`config.mk`:
```
export PLATFORM = ihp-sg13g2
export DESIGN_NAME = mem_arbiter
export DESIGN_NICKNAME = d
export VERILOG_FILES = /design/src/rtl/mem_arbiter.sv
export SDC_FILE = /design/constraint.sdc
export NUM_CORES = 1
export LEC_CHECK = 0
export ABC_AREA = 1
export BUFFER_PORTS_ARGS = -buffer_cell sg13g2_buf_2
export CAP_MARGIN = 5
export CORE_ASPECT_RATIO = 0.5
export CORE_UTILIZATION = 45
export DETAILED_ROUTE_END_ITERATION = 6
export HOLD_SLACK_MARGIN = 0.08
export PLACE_DENSITY = 0.86
export REMOVE_ABC_BUFFERS = 1
export SLEW_MARGIN = 20
export SYNTH_ARGS = -nofsm -noshare
export SYNTH_HDL_FRONTEND = slang
export SYNTH_SLANG_ARGS = --single-unit
```
`constraint.sdc`:
```
create_clock -name clk -period 9.46 [get_ports clk]
set_clock_uncertainty 0.2 [all_clocks]
set_input_delay 0.946 -clock clk [delete_from_list [all_inputs] [get_ports clk]]
set_output_delay 0.946 -clock clk [all_outputs]
set_load 0.005 [all_outputs]
```
`src/rtl/mem_arbiter.sv`:
```
// Memory port arbiter: icache refill vs dcache refill/writeback, one txn at a time.
// Define MEM_ARB_RR_EN for round-robin grant; default is fixed dcache priority.
module mem_arbiter #(
  parameter int ADDR_W = 28,
  parameter int DATA_W = 128
) (
  input  logic                clk,
  input  logic                reset,
  input  logic                ic_req_valid,
  input  logic [ADDR_W-1:0]   ic_req_addr,
  output logic                ic_req_ready,
  output logic                ic_resp_valid,
  output logic [DATA_W-1:0]   ic_resp_data,
  input  logic                dc_req_valid,
  input  logic                dc_req_rw,
  input  logic [ADDR_W-1:0]   dc_req_addr,
  input  logic [DATA_W-1:0]   dc_req_wdata,
  input  logic [DATA_W/8-1:0] dc_req_wmask,
  output logic                dc_req_ready,
  output logic                dc_resp_valid,
  output logic [DATA_W-1:0]   dc_resp_data,
  output logic                mem_req_valid,
  input  logic                mem_req_ready,
  output logic                mem_req_rw,
  output logic [ADDR_W-1:0]   mem_req_addr,
  output logic                mem_req_data_valid,
  input  logic                mem_req_data_ready,
  output logic [DATA_W-1:0]   mem_req_wdata,
  output logic [DATA_W/8-1:0] mem_req_wmask,
  input  logic                mem_resp_valid,
  input  logic [DATA_W-1:0]   mem_resp_data,
  output logic                busy
);

  localparam int MASK_W = DATA_W / 8;

  typedef enum logic [1:0] {
    IDLE,
    CMD,
    WDATA,
    RESP
  } state_t;

  state_t              state;
  logic                own_dc;
  logic                rw_q;
  logic [ADDR_W-1:0]   addr_q;
  logic [DATA_W-1:0]   wdata_q;
  logic [MASK_W-1:0]   wmask_q;
  logic                ic_grant;
  logic                dc_grant;
  logic                can_accept;
  logic                accept;

`ifdef MEM_ARB_RR_EN
  // 1 = dcache won the last grant, 0 = icache
  logic last_grant;
  assign dc_grant = dc_req_valid & (~ic_req_valid | ~last_grant);
`else
  assign dc_grant = dc_req_valid;
`endif
  assign ic_grant = ic_req_valid & ~dc_grant;

  assign can_accept   = (state == IDLE) & ~reset;
  assign ic_req_ready = can_accept & ic_grant;
  assign dc_req_ready = can_accept & dc_grant;
  assign accept       = ic_req_ready | dc_req_ready;

  assign busy               = (state != IDLE);
  assign mem_req_valid      = (state == CMD);
  assign mem_req_data_valid = (state == WDATA);
  assign mem_req_rw         = rw_q;
  assign mem_req_addr       = addr_q;
  assign mem_req_wdata      = wdata_q;
  assign mem_req_wmask      = wmask_q;

  always_ff @(posedge clk or posedge reset) begin
    if (reset) begin
      state         <= IDLE;
      own_dc        <= 1'b0;
      rw_q          <= 1'b0;
      addr_q        <= '0;
      wdata_q       <= '0;
      wmask_q       <= '0;
      ic_resp_valid <= 1'b0;
      ic_resp_data  <= '0;
      dc_resp_valid <= 1'b0;
      dc_resp_data  <= '0;
`ifdef MEM_ARB_RR_EN
      last_grant    <= 1'b0;
`endif
    end else begin
      ic_resp_valid <= 1'b0;
      dc_resp_valid <= 1'b0;
      unique case (state)
        IDLE: begin
          if (accept) begin
            own_dc  <= dc_grant;
            rw_q    <= dc_grant & dc_req_rw;
            addr_q  <= dc_grant ? dc_req_addr : ic_req_addr;
            wdata_q <= dc_grant ? dc_req_wdata : '0;
            wmask_q <= dc_grant ? dc_req_wmask : '0;
`ifdef MEM_ARB_RR_EN
            last_grant <= dc_grant;
`endif
            state   <= CMD;
          end
        end
        CMD: begin
          if (mem_req_ready) begin
            state <= rw_q ? WDATA : RESP;
          end
        end
        WDATA: begin
          // only the dcache ever writes
          if (mem_req_data_ready) begin
            dc_resp_valid <= 1'b1;
            dc_resp_data  <= '0;
            state         <= IDLE;
          end
        end
        RESP: begin
          if (mem_resp_valid) begin
            if (own_dc) begin
              dc_resp_valid <= 1'b1;
              dc_resp_data  <= mem_resp_data;
            end else begin
              ic_resp_valid <= 1'b1;
              ic_resp_data  <= mem_resp_data;
            end
            state <= IDLE;
          end
        end
        default: state <= IDLE;
      endcase
    end
  end

endmodule
```
======== Word level (Yosys, flattened, before mapping) ========
Index checks and enable logic that the tools add are counted.
operators by class
  eq/ne operators ......................... 8
  multiplexer cells ....................... 20
  bitwise logic cells ..................... 9
  reduce and logical (&&, ||, !) cells .... 7
operators with widths
  cell                  count
  $mux W128             4
  $pmux W128 S2         1
  $mux W28              1
  $mux W16              1
  $mux W2               4
  $pmux W2 S4           1
  $reduce_and A4 Y1     2
  $mux W1               7
  $ne A2 B2 Y1 const B  3
  $and A1 B1 Y1         5
  $eq A2 B2 Y1 const B  2
  $ne A2 B1 Y1 const B  2
  $reduce_bool A2 Y1    2
  $not A1 Y1            3
  $reduce_and A3 Y1     1
  $eq A2 B1 Y1 const B  1
  $logic_not A2 Y1      1
  $pmux W1 S2           1
  $reduce_and A2 Y1     1
  $or A1 B1 Y1          1
storage, ports and cells
  flip-flop bits (word level) ............. 434
  input port bits ......................... 336
  logic and storage cells ................. 54

======== Depth between registers and ports, before layout ========
Gate-level depths: netlist of the first run.
  depth in word-level cells ............... 6
  gate-level depth with buffers ........... 11
  gate-level depth less buffers ........... 8

======== Least setup slack after synthesis of the first run ========
OpenSTA, ideal clock, no wires.
  path type ............................... input-to-output
  start point ............................. input port dc_req_valid
  end point ............................... output port ic_req_ready
  data arrival time ....................... 1.367 ns
  required time ........................... 8.314 ns
  setup slack ............................. 6.947 ns
  stages on the path ...................... 4
  path buffers ............................ 3
  cells stage by stage .................... buf_2 buf_2 buf_1 nor2_1
between the ends
  longest elaborated chain between the ends .. 3
ends and longest elaborated chain
  item                RTL line  source
  start: declaration  14        input logic dc_req_valid,
  $not A1 Y1          62        assign ic_grant = ic_req_valid & ~dc_grant;
  $and A1 B1 Y1       62
  $and A1 B1 Y1       65        assign ic_req_ready = can_accept & ic_grant;
  end: declaration    11        output logic ic_req_ready,
No other way between the ends.

==> summary.txt, run 1 <==
Finish
  • Final core utilization: 0.599
  • Final non-filler cell total: 2983
  • Share of layout cells above drive strength 1: 0.283
  • Register area: 21300 um^2
  • Final net count: 3319
  • Filler instances: 3671
  • N_diodes: 0
  • Multi-input logic area: 9360 um^2
  • Most frequent cells in the layout: 771 x buf_2, 691 x nand2_1, 434 x dfrbpq_1
  • Area added between synthesis and finish: 29.7%
  • Commonest non-fill, non-tap cell in the layout: buf_2

Worst setup path
  • Highest-delay cell along the critical path: buf_1
  • Startpoint types: input pin
  • Worst path bufs/invs: 9
  • Delay-heaviest family, CP: buffers and inverters
  • R2R Path Start: state[0]
  • Crit path required time: 9.38 ns
  • Critical path launch point: reset
  • Crit. End Element: async pin
  • CP peak stage delay: 0.26 ns
  • Cell Chain, Critical Path: buf_2, inv_1, buf_1, buf_1, buf_1, buf_1, buf_1, buf_1, buf_1
  • Maximum fanout along the worst path: 8
  • Worst EP arrival: 2.74 ns
  • Setup CP Type: input pin to async pin
  • Most frequent CP cell: buf_1

Power
  • Power Dens Cells: 161 nW/um^2
  • Worst vdd ir: 7.46 mV
  • Tot Pwr: 7.07 mW
  • LEAKAGE: 2170 nW

Clocking
  • CTS buffer count: 64
  • Setup repair bufs after CTS: 0
  • Worst-Skew Late Latency: 0.28 ns
  • Clk pin slew, worst setup/hold paths: 0.02 ns
  • H-tree Lvls: 3
  • Post-CTS sizing: 0
  • Hold-fix buffers, CTS: 0
  • CTS tree: done
  • Clock root buffer: buf_16
  • Total number of clock tree sinks: 434
  • Clock Tree Buf Depth: 3

Floorplan
  • Num tapcells: 0
  • Die width: 423 um
  • Starting Density: 0.462
  • Core area: 73200 um^2
  • Rows: 50
  • Die extent in y: 229 um
  • Die ar.: 96700 um^2
  • # IOs: 772

Place
  • # port buffers: 771
  • Post-DP HPWL: 82800 um
  • Placed cells: 2917
  • Final GP Congestion: 0.578

GRT
  • Total gr overflow: 0
  • All-layer global routing usage: 0.127
  • First-pass GRT wire length: 139000 um
  • Largest net degree at the start of global routing: 9
  • Antenna violations before repair: 0
  • Metal3 Use GR: 0.161
  • Vias in the first global route: 16900
  • GRT Metal2 Usage: 0.358
  • Global-route Metal4 utilization: 0.0111
  • Most Crowded Layer GR: Metal2

Synthesis
  • FF+latch count, synth: 434
  • Simple-gate area share of the yosys netlist: 0.187
  • Area fraction of the dominant cell type after synthesis: 0.629
  • Portion of netlist area occupied by mux cells: 0
  • Post-synthesis xor/xnor area fraction: 0
  • Sequential area share after synthesis: 0.629
  • Syn avg cell area: 16.6 um^2
  • Netlist Area Pre-Place: 33800 um^2
  • Largest cells by area after synthesis: dfrbpq_1 63%, nand2_1 15%, o21ai_1 8.9%
  • Yosys warns: 1
  • Cells after synthesis: 2033
  • Main combinational cell family by area after synthesis: simple AND/OR/NAND/NOR gates
  • Compound-cell area share of the yosys netlist: 0.0897
  • Cell taking the most area after synthesis: dfrbpq_1
  • Synth unique cells: 19

Drt
  • Via density: 6.01
  • Drt first pass iters: 5
  • Routed WL: 99600 um
  • DRT antenna net count: 0
  • DRC: 0
  • DR iter-0 viols: 1707
  • Drt wl/cell: 33.4 um
  • DR vias: 17900

STA
  • Final worst-path cycle share: 0.298
  • Slew @ Worst Pin: 0.352 ns
  • Max Slew Vio Count: 0
  • Final Setup Violations: 0
  • Setup TNS: 0 ns
  • Min cycle time layout: 2.82 ns
  • Max-fanout violation count: 0
  • Rel. slew slack: 0.860
  • FMAX: 0.354 GHz
  • Fin. Hold Viols: 0
  • RSZ-0062 raised after global routing: false

Flow run
  • Max_cap viols: 0

Min path
  • Hold path start: mem_req_addr[24]
  • Worst Hold Class: flop to flop

Run status
  • Status: finished, final reports clean
## Yosys cell counts (all sizes together)
master,count
a21o,1
a21oi,1
buf,119
dfrbpq,434
inv,285
nand2,694
nand2b,28
nand3,2
nor2,135
nor3,2
o21ai,332
## routing by layer
metal | share of wire | wire length (um)
Metal2 | 0.57 | 56400
Metal3 | 0.34 | 34200
Metal4 | 0.091 | 9050
Metal5 | 0.00010 | 10
## path summary, 6_finish.rpt
kind / endpoint / slack [ns] / cells after the start
max reg2reg: ic_resp_data[120] / 6.98 / 12
min reg2reg: mem_req_addr[24] / 0.08 / 2
max: dc_resp_data[102] / 6.64 / 9
min: mem_req_addr[24] / 0.08 / 2
max in group clk: ic_resp_data[120] / 6.75 / 11
min in group asynchronous: mem_req_wdata[69] / 0.83 / 2
## registers in the layout, summed over array words and instances (netlist names)
name / cells
dc_resp_data: 128
ic_resp_data: 128
mem_req_wdata: 128
mem_req_addr: 28
mem_req_wmask: 16
state: 2
dc_resp_valid: 1
ic_resp_valid: 1
mem_req_rw: 1
own_dc: 1
## layout make-up
class | instances | area share
flip-flops and latches | 434 | 0.485
repair buffers | 1003 | 0.198
multi-input cells | 1195 | 0.213
clock buffers | 66 | 0.0683
inverters | 285 | 0.0356
## power by group
part,switching (mW),internal [mW]
registers,0.316,3.59
clock network,0.536,1.01
logic,0.908,0.699
total,1.76,5.30
## kinds of logic (layout without fill, tap and decap cells)
group                  count (synthesis)  after routing
DFF                                  434            434
buffers and inverters                404           1354
AOI/OAI and AO/OA                    334            334
and+or+nand+nor                      861            861
## stage by stage
stage / instance area (um^2) / setup slack, ns / hold WS, ns
2_1_floorplan: 32200 / 0.810 / 0.0754
3_3_place_gp: 40900 / 6.42 / 0.0772
6_report: 43900 / 6.64 / 0.0840
4_1_cts: 43900 / 6.66 / 0.0880
3_5_place_dp: 40900 / 6.33 / 0.0804
5_1_grt: 43900 / 6.52 / 0.0969
## worst register-to-register path: stages (launching register included)
cell	delay [ns]
dfrbpq_1	0.27
nand2_2	0.16
nor2_2	0.06
nand2_1	0.12
buf_1	0.18
buf_1	0.24
buf_1	0.20
buf_1	0.17
buf_1	0.19
buf_1	0.20
buf_1	0.20
nand2_1	0.11
o21ai_1	0.06
No activity file was read; power rests on OpenSTA's default activity.
==> run 2, diff against run 1 <==
ABC_AREA = 0   (was 1)
PLACE_DENSITY = 0.87   (was 0.86)
clock period = 2.95 ns   (was 9.46 ns; I/O delays follow)
==> summary.txt, run 2 <==
GRT
  • Antenna violations before repair: 0
  • First-pass GRT wire length: 162000 um
  • Vias in the first global route: 17600
  • Largest net degree at the start of global routing: 9
  • All-layer global routing usage: 0.157
  • Total gr overflow: 0

Floorplan
  • # IOs: 772
  • Die extent in y: 223 um
  • Die ar.: 92000 um^2
  • Starting Density: 0.459
  • Die width: 412 um
  • Num tapcells: 0
  • Core area: 69700 um^2
  • Rows: 49

Clocking
  • Clk pin slew, worst setup/hold paths: 0.03 ns
  • Total number of clock tree sinks: 434
  • Clock root buffer: buf_16
  • CTS buffer count: 64
  • H-tree Lvls: 3
  • Clock Tree Buf Depth: 3
  • CTS tree: done
  • Post-CTS sizing: 0
  • Worst-Skew Late Latency: 0.28 ns

Finish
  • Area added between synthesis and finish: 48.9%
  • N_diodes: 0
  • Final net count: 3158
  • Most frequent cells in the layout: 781 x buf_2, 434 x dfrbpq_1, 302 x dlygate4sd3_1
  • Share of layout cells above drive strength 1: 0.301
  • Commonest non-fill, non-tap cell in the layout: buf_2
  • Final core utilization: 0.683

Power
  • Worst vdd ir: 5.65 mV
  • Switching share of power: 0.249
  • LEAKAGE: 1880 nW
  • Clk network pwr share: 0.216
  • Power Dens Cells: 498 nW/um^2
  • Internal: 17.8 mW
  • Comb power frac: 0.241
  • Switch Pwr: 5.89 mW
  • Register share of total power: 0.543

Drt
  • Wire length on Metal2: 64200 um
  • DRT antenna net count: 0
  • Top routing layer used: Metal5
  • Drt wl/cell: 41.3 um
  • Drt first pass iters: 5
  • DRC: 0
  • Routed Metal4 length: 13900 um
  • DR vias: 18500
  • Routed WL: 116000 um
  • Metal3 wire len: 38300 um
  • Via density: 6.57
  • DR iter-0 viols: 2001

Synthesis
  • Largest cells by area after synthesis: dfrbpq_1 67%, mux2_1 10%, o21ai_1 7.8%
  • Area fraction of the dominant cell type after synthesis: 0.665
  • Cell taking the most area after synthesis: dfrbpq_1
  • Sequential area share after synthesis: 0.665
  • Syn avg cell area: 20.5 um^2
  • FF+latch count, synth: 434
  • Cells after synthesis: 1562
  • Yosys warns: 1
  • Most numerous cell in the Yosys netlist: dfrbpq_1
  • Netlist Area Pre-Place: 32000 um^2
  • Top FF cell, synth: dfrbpq_1
  • Synth cell count leaders: 434 x dfrbpq_1, 275 x o21ai_1, 274 x inv_1
  • Synth unique cells: 19

Worst setup path
  • CP peak stage delay: 0.38 ns
  • Maximum fanout along the worst path: 8
  • Crit. End Element: flop
  • Worst EP arrival: 2.21 ns
  • Startpoint types: input pin
  • Crit path required time: 2.88 ns
  • Cell Chain, Critical Path: dlygate4sd3_1, buf_2, and4_1, buf_1, buf_1, buf_1, buf_1, buf_1, nand2_1, o21ai_1
  • Highest-delay cell along the critical path: dlygate4sd3_1
  • Most frequent CP cell: buf_1
  • Setup CP Type: input pin to flop

Place
  • Post-DP HPWL: 80800 um
  • Final GP Congestion: 0.577
  • Place WS: 0.835 ns
  • # port buffers: 771

STA
  • Slew @ Worst Pin: 0.541 ns
  • Final worst-path cycle share: 0.773
  • Setup TNS: 0 ns
  • Final Setup Violations: 0
  • Min cycle time layout: 2.28 ns
  • Max-fanout violation count: 0
  • Setup WS post-layout: 0.671 ns
  • Fin. Hold Viols: 0
  • Max Slew Vio Count: 0
  • RSZ-0062 raised after global routing: false
  • Rel. slew slack: 0.784
  • FMAX: 0.439 GHz

Run status
  • Status: finished, final reports clean

Flow run
  • Max_cap viols: 0

Min path
  • Worst Hold Class: flop to flop
==> run 2: cell types whose count changed in the layout (fill, tap and decap cells not counted), moves of 2 or more <==
cell           delta
o21ai_1          -57
mux2_1          +184
nand2b_1         -26
buf_2            +10
inv_1             -8
dlygate4sd3_1   +302
nand2_2           -3
nor2b_1           +5
nand2_1         -561
nor2_1          -131
nand3_1         +144
buf_1            -20
inv_2             -2
==> run 2: final timing paths <==
check / startpoint / end / slack [ns] / depth (start not counted)
max: mem_resp_valid / dc_resp_data[111] / 0.67 / 10
max in group asynchronous: reset / mem_req_wdata[61] / 1.37 / 6
min: dc_resp_data[53] / dc_resp_data[53] / 0.1 / 2
max reg2reg: state[0] / mem_req_wdata[108] / 0.82 / 6
min in group asynchronous: reset / dc_resp_data[102] / 0.39 / 3
min reg2reg: dc_resp_data[53] / dc_resp_data[53] / 0.1 / 2
==> run 2: critical path: cells and delay by family <==
family          cells  cell delay (ns)
buf+inv             7             1.46
compound gates      1             0.09
simple gates        2             0.37
==> run 2: logic make-up (layout without fill, tap and decap cells) <==
logic type,count (synthesis),count (layout),share of synthesized area
AND/OR/NAND/NOR,290,290,0.0752
AO/OA/AOI/OAI,278,278,0.0791
multiplexers,184,184,0.104
buffers and inverters,376,1636,0.0762
flip-flops,434,434,0.665
==> run 2: final cells by class <==
cell class	count	area [um^2]
multi-input combinational	752	8270
timing repair buffer	1296	13600
clock buffer	66	2990
sequential	434	21300
fill	2796	22100
inverter	274	1490
==> run 2: power by group through the flow <==
stage	sequential (mW)	clock [mW]	combinational, mW
finish	12.9	5.12	5.70
global route	13.0	5.32	6.07
CTS	12.7	5.01	5.46
detailed placement	12.7	0	5.13
global placement	12.7	0	4.97
floorplan	12.8	0	2.16
==> run 2: stage by stage <==
stage | power [mW] | cell area, um^2 | hold WS [ns] | instances
floorplan | 14.9 | 31000 | 0.0837 | 1460
global placement | 17.6 | 39700 | 0.0862 | 2454
detailed placement | 17.9 | 39700 | 0.0875 | 2454
CTS | 23.2 | 47600 | 0.0822 | 2822
global route | 24.4 | 47600 | 0.0847 | 2822
finish | 23.7 | 47600 | 0.0955 | 2822
==> run 2: metal layers <==
metal | vias to the layer above | global-route usage
Metal3 | 1425 | 0.186
Metal5 | - | 0
Metal2 | 9145 | 0.445
Metal1 | 7949 | -
Metal4 | 13 | 0.0289
==> run 2: what timing repair did <==
item / in CTS / in global routing
hold buffers: 302 / 0
endpoints found under the hold margin: 420 / 0
setup buffers: 0 / 0
==> run 3, diff against run 2 <==
clock period = 2.4 ns   (was 2.95 ns; I/O delays follow)
==> summary.txt, run 3 (synthesized netlist as in run 2, its figures left out) <==
GRT
  • Total gr overflow: 0
  • Antenna violations before repair: 0
  • First-pass GRT wire length: 166000 um
  • Vias in the first global route: 17800
  • Largest net degree at the start of global routing: 9
  • All-layer global routing usage: 0.162

Floorplan
  • Die extent in y: 223 um
  • Core area: 69700 um^2
  • Die width: 412 um
  • # IOs: 772
  • Die ar.: 92000 um^2
  • Starting Density: 0.459
  • Num tapcells: 0
  • Rows: 49

Drt
  • DRT antenna net count: 0
  • DR iter-0 viols: 1949
  • Routed WL: 120000 um
  • DR vias: 19000
  • Drt first pass iters: 5
  • Drt wl/cell: 41.9 um
  • Via density: 6.63
  • DRC: 0

Min path
  • Hold Path Stages: 2
  • Worst Hold Class: flop to flop
  • Hold path start: mem_req_wdata[70]
  • Hold endpoint: mem_req_wdata[70]

STA
  • Max-fanout violation count: 0
  • Fin. Hold Viols: 0
  • Final Setup Violations: 0
  • Setup WS post-layout: 0.234 ns
  • Final worst-path cycle share: 0.902
  • Worst hold margin: 0.0992 ns
  • Slew @ Worst Pin: 0.315 ns
  • Max Slew Vio Count: 0
  • FMAX: 0.462 GHz
  • Min cycle time layout: 2.17 ns
  • RSZ-0062 raised after global routing: false
  • Rel. slew slack: 0.874

Place
  • Place WS: 0.517 ns
  • Post-DP HPWL: 81800 um
  • # port buffers: 771
  • Placed Area: 39800 um^2
  • Final GP Congestion: 0.591

Clocking
  • Worst-Skew Late Latency: 0.28 ns
  • Clock root buffer: buf_16
  • Total number of clock tree sinks: 434
  • Clock Tree Buf Depth: 3
  • Hold-fix buffers, CTS: 336
  • CTS tree: done
  • Post-CTS sizing: 0
  • Setup repair bufs after CTS: 0
  • Clk pin slew, worst setup/hold paths: 0.03 ns
  • CTS buffer count: 64
  • H-tree Lvls: 3

Worst setup path
  • R2R Path Start: state[1]
  • Maximum fanout along the worst path: 8
  • Crit path required time: 2.34 ns
  • Worst EP arrival: 2.10 ns
  • Reg-to-reg endpoint: mem_req_wdata[26]
  • Setup CP Type: flop to flop
  • Worst reg2reg path depth: 8
  • Startpoint types: flop
  • Crit. End Element: flop
  • R2R setup slack: 0.23 ns

Power
  • Power Dens Cells: 606 nW/um^2
  • Worst vdd ir: 10.9 mV
  • Tot Pwr: 29.2 mW
  • LEAKAGE: 1850 nW

Finish
  • Filler instances: 2736
  • Final core utilization: 0.692
  • Register area: 21300 um^2
  • N_diodes: 0
  • Share of layout cells above drive strength 1: 0.300
  • Multi-input logic area: 8270 um^2
  • Final net count: 3197
  • Commonest non-fill, non-tap cell in the layout: buf_2
  • Area added between synthesis and finish: 50.9%
  • Design Area, Final: 48200 um^2
  • Most frequent cells in the layout: 788 x buf_2, 434 x dfrbpq_1, 336 x dlygate4sd3_1

Run status
  • Status: finished, final reports clean

Flow run
  • Max_cap viols: 0
## run 3: how the worst max path moves through the flow
stage	start	to	slack, ns
after floorplan	reset	dc_resp_data[0]	-5.54
after global placement	state[1]	mem_req_addr[20]	0.63
after detailed placement	state[1]	mem_req_addr[20]	0.52
after CTS	state[1]	mem_req_wdata[26]	0.38
after global routing	state[1]	mem_req_wdata[26]	0.15
final	state[1]	mem_req_wdata[26]	0.23
## run 3: layout make-up
| cell class | instances | area share |
|---|---|---|
| flip-flops and latches | 434 | 0.441 |
| repair buffers | 1335 | 0.295 |
| multi-input cells | 752 | 0.171 |
| inverters | 274 | 0.0309 |
| clock buffers | 66 | 0.0621 |
## run 3: routing by layer
layer,GRT usage,vias to the layer above,wire (um)
Metal5,0,-,135
Metal4,0.0363,13,15400
Metal3,0.188,1522,38300
Metal2,0.458,9408,66000
Metal1,-,8038,-
## run 3: stage by stage
step	setup TNS, ns	instances
after floorplan	-3728.85	1460
after global placement	0	2459
after detailed placement	0	2459
after CTS	0	2861
after global routing	0	2861
final	0	2861
## run 3: power breakdown
part | total (mW) | switching (mW) | internal [mW]
Combinational | 7.14 | 3.57 | 3.57
Sequential | 15.8 | 1.44 | 14.4
Clock | 6.30 | 2.30 | 4.00
## run 3: worst max-delay path, stage by stage (launching register included)
cell	delay [ns]
dfrbpq_1	0.22
buf_1	0.12
nor3_2	0.28
buf_1	0.23
buf_1	0.17
buf_1	0.21
nand3_1	0.11
dlygate4sd3_1	0.41
o21ai_1	0.07
